## src/rtl/fetch_if.sv

```systemverilog
// Fetch-side bus: instruction memory port, redirect/halt from execute,
// and the decode-facing valid/ready instruction stream.
interface fetch_if;
    logic [31:0] imem_addr;
    logic [31:0] imem_instr;
    logic        redirect;
    logic [31:0] redirect_pc;
    logic        halt;
    logic        instr_valid;
    logic [31:0] instr;
    logic [31:0] instr_pc;
    logic        instr_ready;
    logic        halted;

    modport master (
        output imem_addr,
        input  imem_instr,
        input  redirect,
        input  redirect_pc,
        input  halt,
        output instr_valid,
        output instr,
        output instr_pc,
        input  instr_ready,
        output halted
    );

    modport slave (
        input  imem_addr,
        output imem_instr,
        output redirect,
        output redirect_pc,
        output halt,
        input  instr_valid,
        input  instr,
        input  instr_pc,
        output instr_ready,
        input  halted
    );
endinterface

```

## src/rtl/fetch_sequencer.sv

```systemverilog
// Instruction-fetch controller: one outstanding fixed-latency imem read at a
// time, results queued in a small circular prefetch buffer toward decode.
module fetch_sequencer #(
    parameter logic [31:0] RESET_PC = 32'd0,
    parameter int          READ_LAT = 2,
    parameter int          DEPTH    = 2
) (
    input logic      clk,
    input logic      reset,
    fetch_if.master  fif
);

    localparam int PW = $clog2(DEPTH);
    localparam int CW = $clog2(DEPTH + 1);

    typedef enum logic [1:0] {S_FETCH, S_WAIT, S_HALTED} state_t;
    typedef logic [PW-1:0] ptr_t;

    state_t        state, state_next;
    logic [31:0]   pc;
    logic [31:0]   addr_q;
    logic [3:0]    lat_cnt;
    ptr_t          head, tail;
    logic [CW-1:0] count;
    logic [31:0]   buf_instr [DEPTH];
    logic [31:0]   buf_pc    [DEPTH];

    logic has_space, issue, capture, pop, valid;

    function automatic ptr_t ptr_inc(input ptr_t p);
        return (p == ptr_t'(DEPTH - 1)) ? '0 : p + ptr_t'(1);
    endfunction

    // NOTE: sequential state uses non-blocking assignments so every register
    // samples pre-edge values regardless of process ordering.
    always_ff @(posedge clk) begin
        if (reset) state <= S_FETCH;
        else       state <= state_next;
    end

    // NOTE: every variable gets a default at the top of a combinational block,
    // so no path through it can leave a latch behind.
    always_comb begin
        state_next = state;
        if (fif.redirect) begin
            state_next = S_FETCH;
        end else begin
            unique case (state)
                S_FETCH:  if (fif.halt)          state_next = S_HALTED;
                          else if (has_space)    state_next = S_WAIT;
                S_WAIT:   if (lat_cnt == 4'd1)   state_next = fif.halt ? S_HALTED : S_FETCH;
                S_HALTED: if (!fif.halt)         state_next = S_FETCH;
                default:                         state_next = S_FETCH;
            endcase
        end
    end

    // Redirect abandons any in-flight read, so it masks both issue and capture.
    always_comb begin
        valid     = (count != '0);
        has_space = (count < CW'(DEPTH));
        issue     = 1'b0;
        capture   = 1'b0;
        if (!fif.redirect) begin
            issue   = (state == S_FETCH) && !fif.halt && has_space;
            capture = (state == S_WAIT) && (lat_cnt == 4'd1);
        end
        pop = valid && fif.instr_ready;
    end

    assign fif.imem_addr   = addr_q;
    assign fif.instr_valid = valid;
    assign fif.instr       = buf_instr[head];
    assign fif.instr_pc    = buf_pc[head];
    assign fif.halted      = (state == S_HALTED);

    always_ff @(posedge clk) begin
        if (reset) begin
            pc      <= RESET_PC;
            addr_q  <= RESET_PC;
            lat_cnt <= '0;
            head    <= '0;
            tail    <= '0;
            count   <= '0;
            // NOTE: the buffer storage is reset because the head entry is
            // visible on instr/instr_pc and must read as zero after reset.
            for (int i = 0; i < DEPTH; i++) begin
                buf_instr[i] <= '0;
                buf_pc[i]    <= '0;
            end
        end else if (fif.redirect) begin
            pc      <= fif.redirect_pc & ~32'd3;
            lat_cnt <= '0;
            head    <= '0;
            tail    <= '0;
            count   <= '0;
        end else begin
            if (issue) begin
                addr_q  <= pc;
                lat_cnt <= 4'(READ_LAT);
            end else if (state == S_WAIT) begin
                lat_cnt <= lat_cnt - 4'd1;
            end

            if (capture) begin
                buf_instr[tail] <= fif.imem_instr;
                buf_pc[tail]    <= addr_q;
                tail            <= ptr_inc(tail);
                pc              <= pc + 32'd4;
            end

            if (pop) head <= ptr_inc(head);

            unique case ({capture, pop})
                2'b10:   count <= count + CW'(1);
                2'b01:   count <= count - CW'(1);
                default: count <= count;
            endcase
        end
    end

endmodule

```

## src/flat_wrapper.sv

```systemverilog
// flat-port wrapper written by rule: the top's interface ports become plain ports
module fetch_sequencer_flat 
#(
    parameter logic [31:0] RESET_PC = 32'd0,
    parameter int          READ_LAT = 2,
    parameter int          DEPTH    = 2
)
  (clk, reset, fif_imem_addr, fif_imem_instr, fif_redirect, fif_redirect_pc, fif_halt, fif_instr_valid, fif_instr, fif_instr_pc, fif_instr_ready, fif_halted);
  fetch_if fif_i ();
  input logic clk;
  input logic reset;
  output wire logic [$bits(fif_i.imem_addr)-1:0] fif_imem_addr;
  input wire logic [$bits(fif_i.imem_instr)-1:0] fif_imem_instr;
  input wire logic [$bits(fif_i.redirect)-1:0] fif_redirect;
  input wire logic [$bits(fif_i.redirect_pc)-1:0] fif_redirect_pc;
  input wire logic [$bits(fif_i.halt)-1:0] fif_halt;
  output wire logic [$bits(fif_i.instr_valid)-1:0] fif_instr_valid;
  output wire logic [$bits(fif_i.instr)-1:0] fif_instr;
  output wire logic [$bits(fif_i.instr_pc)-1:0] fif_instr_pc;
  input wire logic [$bits(fif_i.instr_ready)-1:0] fif_instr_ready;
  output wire logic [$bits(fif_i.halted)-1:0] fif_halted;
  assign fif_imem_addr = fif_i.imem_addr;
  assign fif_i.imem_instr = fif_imem_instr;
  assign fif_i.redirect = fif_redirect;
  assign fif_i.redirect_pc = fif_redirect_pc;
  assign fif_i.halt = fif_halt;
  assign fif_instr_valid = fif_i.instr_valid;
  assign fif_instr = fif_i.instr;
  assign fif_instr_pc = fif_i.instr_pc;
  assign fif_i.instr_ready = fif_instr_ready;
  assign fif_halted = fif_i.halted;
  fetch_sequencer #(.RESET_PC(RESET_PC), .READ_LAT(READ_LAT), .DEPTH(DEPTH)) u_core (.clk(clk), .reset(reset), .fif(fif_i));
endmodule
```

## config.mk

```make
export PLATFORM = asap7
export DESIGN_NAME = fetch_sequencer_flat
export DESIGN_NICKNAME = d
export VERILOG_FILES = /design/src/rtl/fetch_if.sv /design/src/rtl/fetch_sequencer.sv /design/src/flat_wrapper.sv
export SDC_FILE = /design/constraint.sdc
export NUM_CORES = 1
export LEC_CHECK = 0
export BUFFER_PORTS_ARGS = -buffer_cell BUFx2_ASAP7_75t_R
export CAP_MARGIN = 20
export CORE_ASPECT_RATIO = 1.75
export CORE_UTILIZATION = 62
export CORNER = TC
export DETAILED_ROUTE_END_ITERATION = 8
export GPL_ROUTABILITY_DRIVEN = 0
export HOLD_SLACK_MARGIN = 8.0
export PLACE_DENSITY = 0.87
export REMOVE_ABC_BUFFERS = 1
export SYNTH_ARGS = -nofsm -noshare
export SYNTH_HDL_FRONTEND = slang
export SYNTH_SLANG_ARGS = --single-unit
export TNS_END_PERCENT = 50
```

## constraint.sdc

```tcl
# times in ps, capacitances in fF
create_clock -name clk -period 789 [get_ports clk]
set_input_delay 39.45 -clock clk [delete_from_list [all_inputs] [get_ports clk]]
set_output_delay 39.45 -clock clk [all_outputs]
set_load 5 [all_outputs]
```

==> impl_summary.md <==
Status
The run finished with clean final reports.

Floorplanning
The die is about 13 um wide. The number of rows in the core area is 71. 167 I/O pins were placed. The die covers 279 sq um. The vertical die dimension is between 20 and 25 um. The effective utilization at floorplan is 0.629.

The area of the core is about 210 sq um.

Clock network
The total number of H-tree levels is 4. At the later pin of the worst-skew pair, clock insertion delay measures 86 ps. TritonCTS built the clock tree.

The maximum clock path buffer count is 2. Buffers inserted to repair hold after CTS numbered 113. The clock sink count is just under 200.

Buffers inserted during clock tree synthesis total 17. In this run the clock root is driven by a BUFx4_ASAP7_75t_R. The clock transition at the registers of the reported paths is 17 ps.

The total of cells resized after clock tree synthesis is 0. The number of setup buffers added after CTS is 0.

Worst setup path
The kind of start point of the critical path is a register. The peak fanout along the critical path is 82. The launch point of the worst reg-to-reg path is u_core.lat_cnt[1].

The classification of the worst setup path is reg2out. In this run the critical register-to-register path is captured at u_core.buf_pc[0][19]. The kind of end point of the critical path is a primary output. The arrival time at the worst endpoint is ~420 ps. Measured in cells, the most critical reg-to-reg path has a length of 6. STA puts the critical path data required time at approximately 750 ps.

The worst register-to-register path has a setup slack of about 330 ps. The critical path ends at fif_instr_pc[21].

Final layout
Once layout is complete, the utilization of the core stands at 0.742. Compared with the post-synthesis result, the final layout area differs by 18.0%. In the final layout, the share of cells above drive strength 1 is 0.429. In the layout the commonest cells are BUFx2_ASAP7_75t_R, DFFHQNx1_ASAP7_75t_R, INVx1_ASAP7_75t_R, OA21x2_ASAP7_75t_R, NAND2x1_ASAP7_75t_R. Excluding fillers, the count of instances in the completed layout stands at 1,395. The layout has between 1k and 1.5k filler cells. The most frequent standard cell in the layout excluding fill and tap cells is BUFx2_ASAP7_75t_R.

0 antenna diodes ended up in the layout. In the final design database the tool counted between 1k and 1.5k nets.

Placement
The half-perimeter wire length after placement is 1800 um. During placement, the flow inserted port buffers numbering 160. Counting tap cells, the placed design contains a total of about 1.2k instances.

GRT
The global router's overall resource usage is 0.121. The via count of the first global-routing pass is 9,214. The M4 routing resource usage after global routing is 0.0291. The global-route track usage on M3 is 0.279. The total congestion overflow is 0.

The global-route wire length before repair is 4370 um. For this run, global-route usage on M2 was measured as 0.233. In this run the most used layer during global routing was M3.

The maximum number of pins on one net before global-route repair is 103.

Timing
The worst-margin pin slew is 312 ps. Measured against its own limit, the worst slew margin works out to 0.0237. Across the routed clock network, the largest skew measured is 5.57 ps.

The final setup violation count is 0. The final hold violation count was 0. Setup repair after global routing left no endpoint under its margin. The sum of negative setup slack is 0 ps. The shortest clock period the worst path allows after layout is 459 ps. The max-slew violation total from the final report is 0. In the finished design, the share of the clock period the worst path needs comes to 0.581. The top achievable clock speed is 2180 MHz.

Synth
The gate count after technology mapping is between 1k and 1.5k. The cell type with the highest aggregate area in the netlist is DFFHQNx1_ASAP7_75t_R. Ranked by total cell area, the synthesized netlist is headed by DFFHQNx1_ASAP7_75t_R, OA21x2_ASAP7_75t_R, NAND2x1_ASAP7_75t_R. The flip-flop and latch count after synthesis is 195. The summed instance area of the synthesized netlist is 133 sq um. The count of synthesis-stage warnings from yosys is 1. The area fraction of the dominant cell type after synthesis is 0.428. The sequential cell area fraction in the yosys report is 0.428. The average instance area after synthesis is 0.130 sq um.

The distinct cell type count of the synthesized netlist is 31.

Run
Max-cap violations in this run came to 0.

Drt
After detailed routing, the number of remaining DRC violations is 0. The detailed router's first-iteration violation count is between 150 and 200. The remaining antenna violation count is 0.

Dividing the detail-routed via count by the number of cells gives 7.18. Summed over all layers, the routed wires come to 2780 um. The pre-antenna-repair detailed-routing pass consisted of 4 iterations. The total number of vias is 10.0k.

The routed wire length per instance is 1.99 um.

Power and ir drop
The analysis attributes to cell leakage a power of 153 nW. Across the VDD grid, the largest voltage drop is between 0.002 and 0.003 V. The power density over cell area is 3670 nW/um^2.

Hold path
The class of the worst hold path is in2reg.
per-layer routing:
layer  wire, um  up-vias
M2          845     5361
M4          253      114
M3         1570      618
M1            -     3927
M6            0        0
M5          107        0
M7            0        -
report_power, final:
| part | total, W | internal (W) | switching [W] |
|---|---|---|---|
| combinational | 0.0000579 | 0.0000270 | 0.0000309 |
| sequential | 0.000308 | 0.000301 | 0.00000778 |
| clock | 0.000209 | 0.000110 | 0.0000993 |
flip-flops by register name, indices dropped and copies added (netlist names), named ones only:
register              flops
u_core.buf_instr         64
u_core.buf_pc            60
u_core.count              2
u_core.fif.imem_addr     30
u_core.head               1
u_core.lat_cnt            4
u_core.pc                30
u_core.state              2
u_core.tail               1
worst min-delay path by stage:
stage | slack [ps] | endpoint | start | depth (start not counted)
floorplan | 41 | u_core.state[1] | fif_halt | 1
global placement | 52 | u_core.buf_pc[0][27] | u_core.fif.imem_addr[27] | 1
detailed placement | 52 | u_core.buf_pc[0][16] | u_core.fif.imem_addr[16] | 1
CTS | 8 | u_core.pc[8] | fif_redirect_pc[8] | 4
global route | 8 | u_core.pc[2] | fif_redirect_pc[2] | 4
finish | 12 | u_core.pc[2] | fif_redirect_pc[2] | 4
through the flow:
step	setup slack, ps	hold slack [ps]	total power (W)	area [sq um]
after detailed placement	351	52.4	0.000366	143
after global routing	319	8.19	0.000587	157
after global placement	356	51.5	0.000365	143
after CTS	348	8.16	0.000575	156
final	330	12.0	0.000575	157
after floorplan	55.8	41.3	0.000347	126
area by class of cell:
cell class,count,area (sq um),area share
tap,142,4.14,0.0264
sequential,195,56.9,0.363
tie,4,0.175,0.00112
multi-input combinational,594,63.2,0.403
clock buffer,26,4.33,0.0276
timing repair buffer,291,21.6,0.138
clock inverter,3,0.248,0.00158
inverter,140,6.14,0.0392
cell usage after synthesis (all sizes together):
cell type  number
DFFHQN        195
INV           140
OA21          135
NAND2         102
BUF            89
OAI21          69
AO32           45
OA211          33
OAI22          30
OR3            25
NOR2           24
OR4            22
AND3           20
AND2           18
AO22           11
XOR2           10
AO21            9
OR5             9
OR2             8
XNOR2           6
AND4            5
AO221           3
NOR3            3
AND5            2
AO31            2
AOI21           2
AOI211          1
TIELO           1
critical path, cell delays in order (launching register included):
cell	delay (ps)
DFFHQNx3_ASAP7_75t_R	122
BUFx6f_ASAP7_75t_R	62
NAND2x1_ASAP7_75t_R	36
OA21x2_ASAP7_75t_R	28
BUFx2_ASAP7_75t_R	29
kinds of logic after synthesis:
group                     synth area share
DFF                                  0.428
and+or+nand+nor                      0.164
buffers and inverters               0.0960
xor gates and xnor gates            0.0193
AOI/OAI and AO/OA                    0.292
other                             0.000329
Note: power is estimated with default switching activity, not from simulation.
